<file path="src/rtl/wb_stage_multibeat_pkg.sv">
// Shared types and default widths for the vector-processor writeback stage.
//   dest_type_e : register bank selector (scalar / vector)
//   wb_state_e  : writeback sequencer states
//   wb_entry_t  : one buffered writeback request at default widths
//   beat_w()    : width of a beat index for a given beat count
package vp_pkg;

  localparam int unsigned SCALAR_W_D   = 21;
  localparam int unsigned ELEM_W_D     = 24;
  localparam int unsigned LANES_D      = 8;
  localparam int unsigned REG_ADDR_W_D = 4;
  localparam int unsigned BEATS_D      = 2;
  localparam int unsigned FIFO_DEPTH_D = 4;

  typedef enum logic {
    DEST_SCALAR = 1'b0,
    DEST_VECTOR = 1'b1
  } dest_type_e;

  typedef enum logic {
    WB_IDLE  = 1'b0,
    WB_WRITE = 1'b1
  } wb_state_e;

  typedef struct packed {
    logic [REG_ADDR_W_D-1:0]       dest;
    dest_type_e                    dest_type;
    logic [LANES_D-1:0]            lane_mask;
    logic [LANES_D*ELEM_W_D-1:0]   vdata;
    logic [SCALAR_W_D-1:0]         sdata;
  } wb_entry_t;

  // A single-beat configuration still gets a 1-bit beat index.
  function automatic int unsigned beat_w(input int unsigned beats);
    return (beats > 1) ? $clog2(beats) : 1;
  endfunction

endpackage

</file>
<file path="src/rtl/wb_stage_multibeat_if.sv">
// Bus bundle of the writeback stage.
//   in_*    : writeback request (valid/ready) from MEM
//   rf_*    : register-file write port, one scalar write or one vector beat per cycle
//   fwd_*   : forwarding view of the buffer head
//   done_*  : scoreboard release pulse
//   busy    : stage holds or is writing an entry
// slave modport faces the stage; master modport faces its environment.
interface wb_stage_multibeat_if
  import vp_pkg::*;
#(
  parameter int unsigned SCALAR_W   = SCALAR_W_D,
  parameter int unsigned ELEM_W     = ELEM_W_D,
  parameter int unsigned LANES      = LANES_D,
  parameter int unsigned REG_ADDR_W = REG_ADDR_W_D,
  parameter int unsigned BEATS      = BEATS_D
) ();

  localparam int unsigned BL     = LANES / BEATS;
  localparam int unsigned BEAT_W = beat_w(BEATS);
  localparam int unsigned VEC_W  = LANES * ELEM_W;

  logic                   in_valid;
  logic                   in_ready;
  logic [REG_ADDR_W-1:0]  in_dest;
  logic                   in_dest_type;
  logic                   in_sel_mem;
  logic [LANES-1:0]       in_lane_mask;
  logic [VEC_W-1:0]       in_mem_data;
  logic [VEC_W-1:0]       in_alu_v;
  logic [SCALAR_W-1:0]    in_alu_s;

  logic                   rf_we_s;
  logic                   rf_we_v;
  logic [REG_ADDR_W-1:0]  rf_addr;
  logic [SCALAR_W-1:0]    rf_wdata_s;
  logic [BEAT_W-1:0]      rf_beat;
  logic [BL*ELEM_W-1:0]   rf_wdata_v;
  logic [BL-1:0]          rf_lane_we;

  logic                   fwd_valid;
  logic [REG_ADDR_W-1:0]  fwd_dest;
  logic                   fwd_type;
  logic [VEC_W-1:0]       fwd_vector;
  logic [SCALAR_W-1:0]    fwd_scalar;

  logic                   done_valid;
  logic [REG_ADDR_W-1:0]  done_dest;
  logic                   done_type;
  logic                   busy;

  modport slave (
    input  in_valid, in_dest, in_dest_type, in_sel_mem, in_lane_mask,
           in_mem_data, in_alu_v, in_alu_s,
    output in_ready,
           rf_we_s, rf_we_v, rf_addr, rf_wdata_s, rf_beat, rf_wdata_v, rf_lane_we,
           fwd_valid, fwd_dest, fwd_type, fwd_vector, fwd_scalar,
           done_valid, done_dest, done_type, busy
  );

  modport master (
    output in_valid, in_dest, in_dest_type, in_sel_mem, in_lane_mask,
           in_mem_data, in_alu_v, in_alu_s,
    input  in_ready,
           rf_we_s, rf_we_v, rf_addr, rf_wdata_s, rf_beat, rf_wdata_v, rf_lane_we,
           fwd_valid, fwd_dest, fwd_type, fwd_vector, fwd_scalar,
           done_valid, done_dest, done_type, busy
  );

endinterface

</file>
<file path="src/rtl/wb_stage_multibeat_fifo.sv">
// wb_fifo: synchronous FIFO of writeback entries.
//   clk, rst_n : clock, synchronous active-low reset (empties the buffer)
//   push, din  : write din when not full
//   pop        : drop head when not empty
//   full, empty, count : occupancy
//   head       : oldest entry (undefined content when empty)
module wb_fifo
  import vp_pkg::*;
#(
  parameter type         T     = wb_entry_t,
  parameter int unsigned DEPTH = FIFO_DEPTH_D
) (
  input  logic                   clk,
  input  logic                   rst_n,
  input  logic                   push,
  input  T                       din,
  input  logic                   pop,
  output logic                   full,
  output logic                   empty,
  output logic [$clog2(DEPTH):0] count,
  output T                       head
);

  localparam int unsigned AW    = $clog2(DEPTH);
  localparam int unsigned CNT_W = AW + 1;

  T                mem [DEPTH];
  logic [AW-1:0]   wptr;
  logic [AW-1:0]   rptr;
  logic            do_push;
  logic            do_pop;

  always_comb begin
    full    = (count == CNT_W'(DEPTH));
    empty   = (count == '0);
    do_push = push & ~full;
    do_pop  = pop & ~empty;
    head    = mem[rptr];
  end

  always_ff @(posedge clk) begin
    if (do_push) begin
      mem[wptr] <= din;
    end
  end

  // DEPTH is a power of two, so the pointers wrap by overflow.
  always_ff @(posedge clk) begin
    if (!rst_n) begin
      wptr  <= '0;
      rptr  <= '0;
      count <= '0;
    end else begin
      if (do_push) begin
        wptr <= wptr + AW'(1);
      end
      if (do_pop) begin
        rptr <= rptr + AW'(1);
      end
      case ({do_push, do_pop})
        2'b10:   count <= count + CNT_W'(1);
        2'b01:   count <= count - CNT_W'(1);
        default: count <= count;
      endcase
    end
  end

endmodule

</file>
<file path="src/rtl/wb_stage_multibeat.sv">
// wb_stage_multibeat: writeback stage after MEM.
//   clk, rst_n : clock, synchronous active-low reset
//   bus        : request, RF write, forwarding, release and busy signals
// Requests are muxed (mem vs ALU) at enqueue, buffered, and drained one per
// cycle: a scalar entry takes one RF write, a vector entry BEATS lane-group
// writes. The release pulse and pop coincide with an entry's final write.
module wb_stage_multibeat
  import vp_pkg::*;
#(
  parameter int unsigned SCALAR_W   = SCALAR_W_D,
  parameter int unsigned ELEM_W     = ELEM_W_D,
  parameter int unsigned LANES      = LANES_D,
  parameter int unsigned REG_ADDR_W = REG_ADDR_W_D,
  parameter int unsigned BEATS      = BEATS_D,
  parameter int unsigned FIFO_DEPTH = FIFO_DEPTH_D
) (
  input  logic               clk,
  input  logic               rst_n,
  wb_stage_multibeat_if.slave bus
);

  localparam int unsigned BL     = LANES / BEATS;
  localparam int unsigned BEAT_W = beat_w(BEATS);
  localparam int unsigned VEC_W  = LANES * ELEM_W;
  localparam int unsigned CNT_W  = $clog2(FIFO_DEPTH) + 1;

  typedef struct packed {
    logic [REG_ADDR_W-1:0] dest;
    dest_type_e            dest_type;
    logic [LANES-1:0]      lane_mask;
    logic [VEC_W-1:0]      vdata;
    logic [SCALAR_W-1:0]   sdata;
  } entry_t;

  entry_t            in_entry;
  entry_t            head;
  logic              push;
  logic              pop;
  logic              full;
  logic              empty;
  logic [CNT_W-1:0]  count;

  wb_state_e         state;
  wb_state_e         state_n;
  logic [BEAT_W-1:0] beat;
  logic [BEAT_W-1:0] beat_n;
  logic              writing;
  logic              is_vec;
  logic              write_last;

  assign bus.in_ready = rst_n & ~full;
  assign push         = bus.in_valid & bus.in_ready;

  always_comb begin
    in_entry.dest      = bus.in_dest;
    in_entry.dest_type = dest_type_e'(bus.in_dest_type);
    in_entry.lane_mask = bus.in_lane_mask;
    in_entry.vdata     = bus.in_sel_mem ? bus.in_mem_data : bus.in_alu_v;
    in_entry.sdata     = bus.in_alu_s;
  end

  wb_fifo #(
    .T     (entry_t),
    .DEPTH (FIFO_DEPTH)
  ) u_fifo (
    .clk   (clk),
    .rst_n (rst_n),
    .push  (push),
    .din   (in_entry),
    .pop   (pop),
    .full  (full),
    .empty (empty),
    .count (count),
    .head  (head)
  );

  always_ff @(posedge clk) begin
    if (!rst_n) begin
      state <= WB_IDLE;
      beat  <= '0;
    end else begin
      state <= state_n;
      beat  <= beat_n;
    end
  end

  // IDLE also looks at push so an entry accepted into an empty buffer is
  // written on the very next cycle. WRITE stays put across entries when
  // another one remains after the pop, giving bubble-free back-to-back drain.
  always_comb begin
    state_n    = state;
    beat_n     = beat;
    writing    = rst_n & (state == WB_WRITE) & ~empty;
    is_vec     = (head.dest_type == DEST_VECTOR);
    write_last = writing & (~is_vec | (beat == BEAT_W'(BEATS - 1)));
    pop        = write_last;
    case (state)
      WB_IDLE: begin
        if (~empty | push) begin
          state_n = WB_WRITE;
          beat_n  = '0;
        end
      end
      WB_WRITE: begin
        if (write_last) begin
          beat_n  = '0;
          state_n = ((count > CNT_W'(1)) | push) ? WB_WRITE : WB_IDLE;
        end else if (writing) begin
          beat_n = beat + BEAT_W'(1);
        end
      end
      default: begin
        state_n = WB_IDLE;
        beat_n  = '0;
      end
    endcase
  end

  always_comb begin
    bus.rf_we_s    = 1'b0;
    bus.rf_we_v    = 1'b0;
    bus.rf_addr    = '0;
    bus.rf_wdata_s = '0;
    bus.rf_beat    = '0;
    bus.rf_wdata_v = '0;
    bus.rf_lane_we = '0;
    if (writing) begin
      bus.rf_addr = head.dest;
      if (is_vec) begin
        bus.rf_we_v = 1'b1;
        bus.rf_beat = beat;
        for (int unsigned b = 0; b < BEATS; b++) begin
          if (beat == BEAT_W'(b)) begin
            bus.rf_wdata_v = head.vdata[b*BL*ELEM_W +: BL*ELEM_W];
            bus.rf_lane_we = head.lane_mask[b*BL +: BL];
          end
        end
      end else begin
        bus.rf_we_s    = 1'b1;
        bus.rf_wdata_s = head.sdata;
      end
    end
  end

  always_comb begin
    bus.done_valid = write_last;
    bus.done_dest  = '0;
    bus.done_type  = 1'b0;
    if (write_last) begin
      bus.done_dest = head.dest;
      bus.done_type = head.dest_type;
    end

    bus.fwd_valid  = 1'b0;
    bus.fwd_dest   = '0;
    bus.fwd_type   = 1'b0;
    bus.fwd_vector = '0;
    bus.fwd_scalar = '0;
    if (rst_n & ~empty) begin
      bus.fwd_valid  = 1'b1;
      bus.fwd_dest   = head.dest;
      bus.fwd_type   = head.dest_type;
      bus.fwd_vector = head.vdata;
      bus.fwd_scalar = head.sdata;
    end

    bus.busy = rst_n & (~empty | (state == WB_WRITE));
  end

endmodule
</file>
<file path="src/flat_wrapper.sv">
// flat-port wrapper written by rule: the top's interface ports become plain ports
module wb_stage_multibeat_flat import vp_pkg::*;
#(
  parameter int unsigned SCALAR_W   = SCALAR_W_D,
  parameter int unsigned ELEM_W     = ELEM_W_D,
  parameter int unsigned LANES      = LANES_D,
  parameter int unsigned REG_ADDR_W = REG_ADDR_W_D,
  parameter int unsigned BEATS      = BEATS_D,
  parameter int unsigned FIFO_DEPTH = FIFO_DEPTH_D
)
  (clk, rst_n, bus_in_valid, bus_in_dest, bus_in_dest_type, bus_in_sel_mem, bus_in_lane_mask, bus_in_mem_data, bus_in_alu_v, bus_in_alu_s, bus_in_ready, bus_rf_we_s, bus_rf_we_v, bus_rf_addr, bus_rf_wdata_s, bus_rf_beat, bus_rf_wdata_v, bus_rf_lane_we, bus_fwd_valid, bus_fwd_dest, bus_fwd_type, bus_fwd_vector, bus_fwd_scalar, bus_done_valid, bus_done_dest, bus_done_type, bus_busy);
  wb_stage_multibeat_if #(.SCALAR_W(SCALAR_W), .ELEM_W(ELEM_W), .LANES(LANES), .REG_ADDR_W(REG_ADDR_W), .BEATS(BEATS)) bus_i ();
  input  logic clk;
  input  logic rst_n;
  input wire logic [$bits(bus_i.in_valid)-1:0] bus_in_valid;
  input wire logic [$bits(bus_i.in_dest)-1:0] bus_in_dest;
  input wire logic [$bits(bus_i.in_dest_type)-1:0] bus_in_dest_type;
  input wire logic [$bits(bus_i.in_sel_mem)-1:0] bus_in_sel_mem;
  input wire logic [$bits(bus_i.in_lane_mask)-1:0] bus_in_lane_mask;
  input wire logic [$bits(bus_i.in_mem_data)-1:0] bus_in_mem_data;
  input wire logic [$bits(bus_i.in_alu_v)-1:0] bus_in_alu_v;
  input wire logic [$bits(bus_i.in_alu_s)-1:0] bus_in_alu_s;
  output wire logic [$bits(bus_i.in_ready)-1:0] bus_in_ready;
  output wire logic [$bits(bus_i.rf_we_s)-1:0] bus_rf_we_s;
  output wire logic [$bits(bus_i.rf_we_v)-1:0] bus_rf_we_v;
  output wire logic [$bits(bus_i.rf_addr)-1:0] bus_rf_addr;
  output wire logic [$bits(bus_i.rf_wdata_s)-1:0] bus_rf_wdata_s;
  output wire logic [$bits(bus_i.rf_beat)-1:0] bus_rf_beat;
  output wire logic [$bits(bus_i.rf_wdata_v)-1:0] bus_rf_wdata_v;
  output wire logic [$bits(bus_i.rf_lane_we)-1:0] bus_rf_lane_we;
  output wire logic [$bits(bus_i.fwd_valid)-1:0] bus_fwd_valid;
  output wire logic [$bits(bus_i.fwd_dest)-1:0] bus_fwd_dest;
  output wire logic [$bits(bus_i.fwd_type)-1:0] bus_fwd_type;
  output wire logic [$bits(bus_i.fwd_vector)-1:0] bus_fwd_vector;
  output wire logic [$bits(bus_i.fwd_scalar)-1:0] bus_fwd_scalar;
  output wire logic [$bits(bus_i.done_valid)-1:0] bus_done_valid;
  output wire logic [$bits(bus_i.done_dest)-1:0] bus_done_dest;
  output wire logic [$bits(bus_i.done_type)-1:0] bus_done_type;
  output wire logic [$bits(bus_i.busy)-1:0] bus_busy;
  assign bus_i.in_valid = bus_in_valid;
  assign bus_i.in_dest = bus_in_dest;
  assign bus_i.in_dest_type = bus_in_dest_type;
  assign bus_i.in_sel_mem = bus_in_sel_mem;
  assign bus_i.in_lane_mask = bus_in_lane_mask;
  assign bus_i.in_mem_data = bus_in_mem_data;
  assign bus_i.in_alu_v = bus_in_alu_v;
  assign bus_i.in_alu_s = bus_in_alu_s;
  assign bus_in_ready = bus_i.in_ready;
  assign bus_rf_we_s = bus_i.rf_we_s;
  assign bus_rf_we_v = bus_i.rf_we_v;
  assign bus_rf_addr = bus_i.rf_addr;
  assign bus_rf_wdata_s = bus_i.rf_wdata_s;
  assign bus_rf_beat = bus_i.rf_beat;
  assign bus_rf_wdata_v = bus_i.rf_wdata_v;
  assign bus_rf_lane_we = bus_i.rf_lane_we;
  assign bus_fwd_valid = bus_i.fwd_valid;
  assign bus_fwd_dest = bus_i.fwd_dest;
  assign bus_fwd_type = bus_i.fwd_type;
  assign bus_fwd_vector = bus_i.fwd_vector;
  assign bus_fwd_scalar = bus_i.fwd_scalar;
  assign bus_done_valid = bus_i.done_valid;
  assign bus_done_dest = bus_i.done_dest;
  assign bus_done_type = bus_i.done_type;
  assign bus_busy = bus_i.busy;
  wb_stage_multibeat #(.SCALAR_W(SCALAR_W), .ELEM_W(ELEM_W), .LANES(LANES), .REG_ADDR_W(REG_ADDR_W), .BEATS(BEATS), .FIFO_DEPTH(FIFO_DEPTH)) u_core (.clk(clk), .rst_n(rst_n), .bus(bus_i));
endmodule
</file>
<file path="config.mk">
export PLATFORM = asap7
export DESIGN_NAME = wb_stage_multibeat_flat
export DESIGN_NICKNAME = d
export VERILOG_FILES = /design/src/rtl/wb_stage_multibeat_pkg.sv /design/src/rtl/wb_stage_multibeat_if.sv /design/src/rtl/wb_stage_multibeat_fifo.sv /design/src/rtl/wb_stage_multibeat.sv /design/src/flat_wrapper.sv
export SDC_FILE = /design/constraint.sdc
export NUM_CORES = 1
export LEC_CHECK = 0
export BUFFER_PORTS_ARGS = -buffer_cell BUFx4_ASAP7_75t_R
export CORE_UTILIZATION = 35
export CORNER = TC
export DETAILED_ROUTE_END_ITERATION = 10
export GPL_ROUTABILITY_DRIVEN = 0
export GPL_TIMING_DRIVEN = 1
export HOLD_SLACK_MARGIN = 3.0
export PLACE_DENSITY = 0.58
export SYNTH_ARGS = -nofsm -noshare
export SYNTH_HDL_FRONTEND = slang
export SYNTH_SLANG_ARGS = --single-unit
</file>
<file path="constraint.sdc">
# times in ps, capacitances in fF
create_clock -name clk -period 359 [get_ports clk]
set_clock_uncertainty 10 [all_clocks]
set_input_delay 71.8 -clock clk [delete_from_list [all_inputs] [get_ports clk]]
set_output_delay 71.8 -clock clk [all_outputs]
set_load 10 [all_outputs]
</file>
==> results_dict.tcl, run 1 <==
set metrics [dict create \
    grt_pass1_wl_um 28200 \
    p_leak_uw 0.910 \
    slowest_stage "DFFHQNx3" \
    avgSynthCellArea_um2 0.120 \
    synth-compound-area-share_pct 27.3 \
    synthToLayoutAreaGrowth_pct 20.5 \
    final_layout_size_suffix_gt1_share_pct 49.8 \
    synth_comb_area_leader "compound AO/OA/AOI/OAI gates" \
    fmax_mhz 1900 \
    layout.nets 6858 \
    drtIter0Drc 1033 \
    crit_required_ps 277 \
    start_util_pct 35.3 \
    clk_pin_slew_worst_paths_ps 19 \
    grt_max_degree 88 \
    critPathLaunchType "flip-flop" \
    io_buffers 776 \
    die_w_um 46.1 \
    seq_area_frac_synth_pct 39.2 \
    end_kind "primary output" \
    status "finished with violations" \
    die_area_um2 2120 \
    ir_worst_vdd_mv 5.58 \
    power_density_nw_per_um2 14000 \
    antenna_left 0 \
    synthXorXnorAreaFrac_pct 0.0707 \
    syn_inst 5673 \
    cts_buffers 52 \
    drc 0 \
    synthDistinctLibCells 28 \
    grt_pass1_vias 46300 \
    ys_ff_latch 915 \
    slowest_delay_ps 78 \
    yosys_warnings 1 \
    fin_area_um2 820 \
    place_ws_ps -59.9 \
    violations "negative setup slack" \
    die_y_um 46.1 \
    vias 51600 \
    wl_um 19600 \
    yosys.area_share.simple_pct 24.9 \
    detail_route.wl_per_cell_um 2.85 \
    cts-root-buf "BUFx16f" \
    place_area_um2 776 \
    n_antenna_cell 0 \
    clock_sinks 915 \
    routed_via_density 7.50 \
    dp.cells 6712 \
    clk_latency_ps 95 \
    grt-ovfl-total 0 \
    rsz0062_at_grt "true" \
    worst_ep_arrival_time_ps 445 \
    synth_fa_ha_area_share_pct 0 \
    fin_util_pct 42.6 \
    hold_violations 0 \
    finalWorstSetupSlack_ps -168 \
    fillCellCount 9413 \
    power.total_uw 11500 \
    slew_headroom_pct 31.5 \
    fin_crit_sh_pct 147 \
    io_pins 777 \
    synth_area_um2 680 \
    worst_pin_slew_ps 219 \
    synth_fp_nets 6095 \
    clk_path_buf_depth 3 \
    slew_viol_final 0 \
    drv_cap 0 \
    worst-path-max-fanout 45 \
    dr.pass1.iters 4 \
    dp_hpwl_um 14100 \
    stdcell_count 6883 \
    setup_viol 355 \
    cts_tree "done" \
    grt_util_all_layers_pct 10.7 \
    coreArea_um2 1930 \
    worstPathCellList "BUFx12f -> BUFx12f -> BUFx24 -> OA211x2 -> AO21x1 -> OA211x2 -> BUFx4" \
    hp-class "in2reg" \
    path_class "reg2out" \
    rows 162 \
    htreeDepth 2 \
    period_minus_slack_ps 527 \
]
[power breakdown]
group	switching [uW]	internal, uW
clock	1120	1770
combinational	1800	2040
sequential	472	4310
[flip-flops by register name, indices dropped and copies added (netlist names), named ones only]
register and count:
u_core.u_fifo.count 3, u_core.u_fifo.rptr 2, u_core.state 1, u_core.beat 1
u_core.u_fifo.mem 904, u_core.u_fifo.wptr 2
[final timing paths]
| kind | from | to | slack, ps | depth (start not counted) |
|---|---|---|---|---|
| setup reg to reg | flip-flop | u_core.u_fifo.count[1] | -27 | 10 |
| hold / removal | bus_in_lane_mask[3] | u_core.u_fifo.mem[2][216] | 16 | 3 |
| hold reg to reg | u_core.u_fifo.mem[3][3] | u_core.u_fifo.mem[3][3] | 55 | 2 |
| setup / recovery | flip-flop | bus_rf_wdata_v[24] | -168 | 7 |
[per-layer routing]
layer | track usage [%] | up-vias | routed length, um
M7 | 0 | - | 0
M6 | 0 | 0 | 0
M5 | 2.24 | 0 | 685
M4 | 2.92 | 545 | 1650
M3 | 21.1 | 2557 | 9060
M2 | 25.7 | 28400 | 8210
M1 | - | 20100 | -
[placed cells by master (no fill, tap or decap), drive strengths merged]
master   instances
AND2           511
AND3            13
AND4             2
AO21           772
AO32             1
AOI21            3
AOI211           1
BUF           1270
CKINVDC          1
DFFHQN         915
INV            472
NAND2          623
NAND3            1
NOR2           291
NOR3             1
OA21           772
OA211          334
OAI21            1
OR2            290
OR3            198
OR4              2
XNOR2            2
XOR2             1
[timing repair]
item / 4_1_cts / 5_1_grt
hold buffers: 57 / 0
resized for setup: 151 / 75
setup buffers: 8 / 3
endpoints found under the setup margin: 361 / 383
pin swaps: 14 / 20
endpoints found under the hold margin: 122 / 0
cloned: 3 / 5
[worst max-delay path: cells and delay by family (launching register included)]
| family | cells | cell delay, ps |
|---|---|---|
| buffers and inverters | 4 | 123 |
| flip-flops | 1 | 78 |
| AO/OA/AOI/OAI | 3 | 110 |
[cell usage after synthesis]
library cell | instances | share of area [%]
OR2x2 | 290 | 3.7
NAND2x2 | 3 | 0.064
OA21x2 | 772 | 12
AO32x1 | 1 | 0.017
OR4x1 | 2 | 0.030
INVx1 | 461 | 3.0
DFFHQNx1 | 915 | 39
AND2x4 | 1 | 0.021
BUFx3 | 61 | 0.78
AND3x1 | 13 | 0.17
BUFx6f | 14 | 0.30
OA211x2 | 334 | 5.7
NOR3x1 | 1 | 0.024
NAND2x1 | 620 | 8.0
BUFx12f | 2 | 0.077
XNOR2x2 | 2 | 0.047
OAI21x1 | 1 | 0.017
AND4x1 | 2 | 0.030
BUFx4f | 4 | 0.069
AND2x2 | 510 | 6.6
NAND3x1 | 1 | 0.024
BUFx2 | 397 | 4.3
OR3x1 | 198 | 2.5
AOI21x1 | 3 | 0.051
AOI211x1 | 1 | 0.026
NOR2x1 | 291 | 3.7
XOR2x2 | 1 | 0.024
AO21x1 | 772 | 9.9
[area by class of cell]
cell class / instances / area, um2 / area share [%]
Sequential cell: 915 / 267 / 32.5
Multi-Input combinational cell: 3819 / 357 / 43.5
Timing Repair Buffer: 1187 / 134 / 16.4
Inverter: 461 / 20.4 / 2.49
Tap cell: 406 / 11.8 / 1.44
Clock inverter: 12 / 1.27 / 0.155
Clock buffer: 83 / 28.5 / 3.47
[logic make-up after synthesis]
logic type	count (synthesis)
DFF	915
xor gates and xnor gates	3
buffers and inverters	939
AOI/OAI and AO/OA	1884
and+or+nand+nor	1932
[metrics by stage]
step           hold WS, ps  TNS [ps]
2_1_floorplan         53.6      -594
3_3_place_gp          54.8    -13959
3_5_place_dp          55.1    -14018
4_1_cts               3.27    -49467
5_1_grt               8.25    -52227
6_report              16.0    -46487
(Power assumes the default switching activity.)
==> run 2: changes to the inputs <==
- CELL_PAD_IN_SITES_DETAIL_PLACEMENT: default -> 2
- CELL_PAD_IN_SITES_GLOBAL_PLACEMENT: default -> 2
- CORE_UTILIZATION: 35 -> 33
- PLACE_DENSITY: 0.58 -> 0.79
==> run 2 against run 1 <==
The flow still finishes with violations (negative setup slack). Sequential power about the same. Via count up 4.0%. Flip-flop and latch count unchanged. Critical path depth up 2. Clock power down 4%. Non-clock buffer count up 84. Clock-buffer cell count up 2. Core utilization down 1.4 points. Global-route usage up 0.23 points. Total power down 0.24%. First-iteration DRC count down 18%. Critical path type unchanged. Largest cell class unchanged.
==> results_dict.tcl, run 2 (synthesized netlist as in run 1, its figures left out) <==
set metrics [dict create \
    start_util_pct 33.3 \
    hold_end "u_core.u_fifo.mem[1][220]" \
    grt-ovfl-total 0 \
    final_common_cell "DFFHQNx1" \
    ir_worst_vdd_mv 5.61 \
    worst_hold_startpoint "bus_in_lane_mask[7]" \
    final_cell_mix "912 x DFFHQNx1, 772 x OA21x2, 742 x AO21x1, 621 x BUFx4, 613 x NAND2x1" \
    fin_util_pct 41.2 \
    hold_violations 0 \
    coreArea_um2 2050 \
    seqCellArea_um2 267 \
    slowest_stage "DFFHQNx3" \
    io_buffers 776 \
    critPathLaunchType "flip-flop" \
    final_layout_size_suffix_gt1_share_pct 50.8 \
    synthToLayoutAreaGrowth_pct 23.8 \
    fin_crit_sh_pct 147 \
    r2r-end "u_core.u_fifo.count[2]" \
    dp.cells 6691 \
    detail_route.wl_per_cell_um 3.14 \
    fin_hold_ws_ps 19.2 \
    period_minus_slack_ps 527 \
    crit_required_ps 277 \
    wl_um 21900 \
    path_class "reg2out" \
    worst_pin_slew_ps 289 \
    worstHoldPathCells 3 \
    clock_sinks 915 \
    n_antenna_cell 0 \
    slew_viol_final 0 \
    cts_tree "done" \
    regMostFlops "u_core.u_fifo.mem" \
    worstPathCellList "BUFx6f -> BUFx12f -> BUFx3 -> BUFx12f -> BUFx4f -> OA211x2 -> AO21x1 -> OA211x2 -> BUFx6f" \
    place_area_um2 773 \
    htreeDepth 2 \
    stdcell_count 6980 \
    vias 53700 \
    antenna_left 0 \
    clk_latency_ps 95 \
    rrSetupSlack_ps -16 \
    worst-path-max-fanout 14 \
    die_area_um2 2250 \
    largest_reg_flops 904 \
    drv_cap 0 \
    clk_path_buf_depth 3 \
    layout.nets 6942 \
    drtIter0Drc 851 \
    violations "negative setup slack" \
    rsz0062_at_grt "true" \
    power_density_nw_per_um2 13600 \
    top_regs "u_core.u_fifo.mem: 904 flops, u_core.u_fifo.count: 3 flops" \
    cts-root-buf "BUFx16f" \
    grt_pass1_vias 51300 \
    grt_max_degree 70 \
    routed_via_density 7.69 \
    ff2ff_path_depth 9 \
    die_y_um 47.4 \
    rows 167 \
    end_kind "primary output" \
    fmax_mhz 1900 \
    io_pins 777 \
    die_w_um 47.4 \
    clk_pin_slew_worst_paths_ps 18 \
    grt_pass1_wl_um 30900 \
    status "finished with violations" \
    grt_util_all_layers_pct 10.9 \
    dp_hpwl_um 15100 \
    fin_area_um2 842 \
    slowest_delay_ps 75 \
    dr.pass1.iters 5 \
    worst_ep_arrival_time_ps 445 \
    place_ws_ps -72.1 \
    fillCellCount 12200 \
    multi_input_area_um2 358 \
    finalWorstSetupSlack_ps -168 \
    slew_headroom_pct 9.84 \
    cts_buffers 52 \
    hp-class "in2reg" \
    setup_viol 361 \
    drc 0 \
    p_leak_uw 0.976 \
]
## run 2: cell count changes in the layout (fill, tap and decap cells not counted), sizes merged
cell,change
INV,-1
BUF,+86
## run 2: layout make-up
type | count | area share (%)
clock inverter | 11 | 0.168
sequential | 915 | 31.7
tap | 418 | 1.45
clock buffer | 85 | 3.18
multi-input combinational | 3819 | 42.5
timing repair buffer | 1271 | 18.6
inverter | 461 | 2.42
## run 2: metrics by stage
step / power, uW / TNS, ps
final: 11500 / -49655
after global routing: 11800 / -55969
after CTS: 11400 / -52751
after detailed placement: 8680 / -21484
after global placement: 8630 / -20157
after floorplan: 7840 / -594
## run 2: routing by layer
metal	global-route usage [%]	vias up	routed length [um]	share of wire, %
M6	0.0273	2	5	0.023
M3	23.1	2286	10900	49
M1	-	20300	-	-
M2	25.0	30500	8900	41
M7	0	-	0	0
M5	2.29	4	696	3.2
M4	2.33	575	1480	6.7
## run 2: worst max-delay path: cells and delay by family (launching register included)
kind | cells | cell delay, ps
compound gates | 3 | 107
buf+inv | 6 | 150
flops | 1 | 75
## run 2: worst max-delay path by stage
stage	start	to	slack, ps	cells past startpoint
finish	flip-flop	bus_rf_wdata_v[84]	-168	9
global route	flip-flop	bus_rf_wdata_v[73]	-184	11
CTS	flip-flop	bus_rf_wdata_v[75]	-177	9
detailed placement	flip-flop	bus_rf_wdata_v[51]	-72	9
global placement	flip-flop	bus_rf_wdata_v[61]	-71	7
floorplan	flip-flop	bus_rf_wdata_v[10]	-7	8
## run 2: timing repair
action / 4_1_cts / 5_1_grt
endpoints found under the hold margin: 138 / 0
hold buffers: 65 / 0
setup endpoints to repair: 357 / 462
setup buffers: 14 / 68
gates cloned: 12 / 41
pin swaps: 22 / 43
resized for setup: 234 / 355
## run 2: power breakdown
group | internal (uW) | switching (uW) | total [uW]
registers | 4310 | 493 | 4800
logic | 2070 | 1830 | 3900
clock network | 1650 | 1130 | 2780
total | 8030 | 3450 | 11500
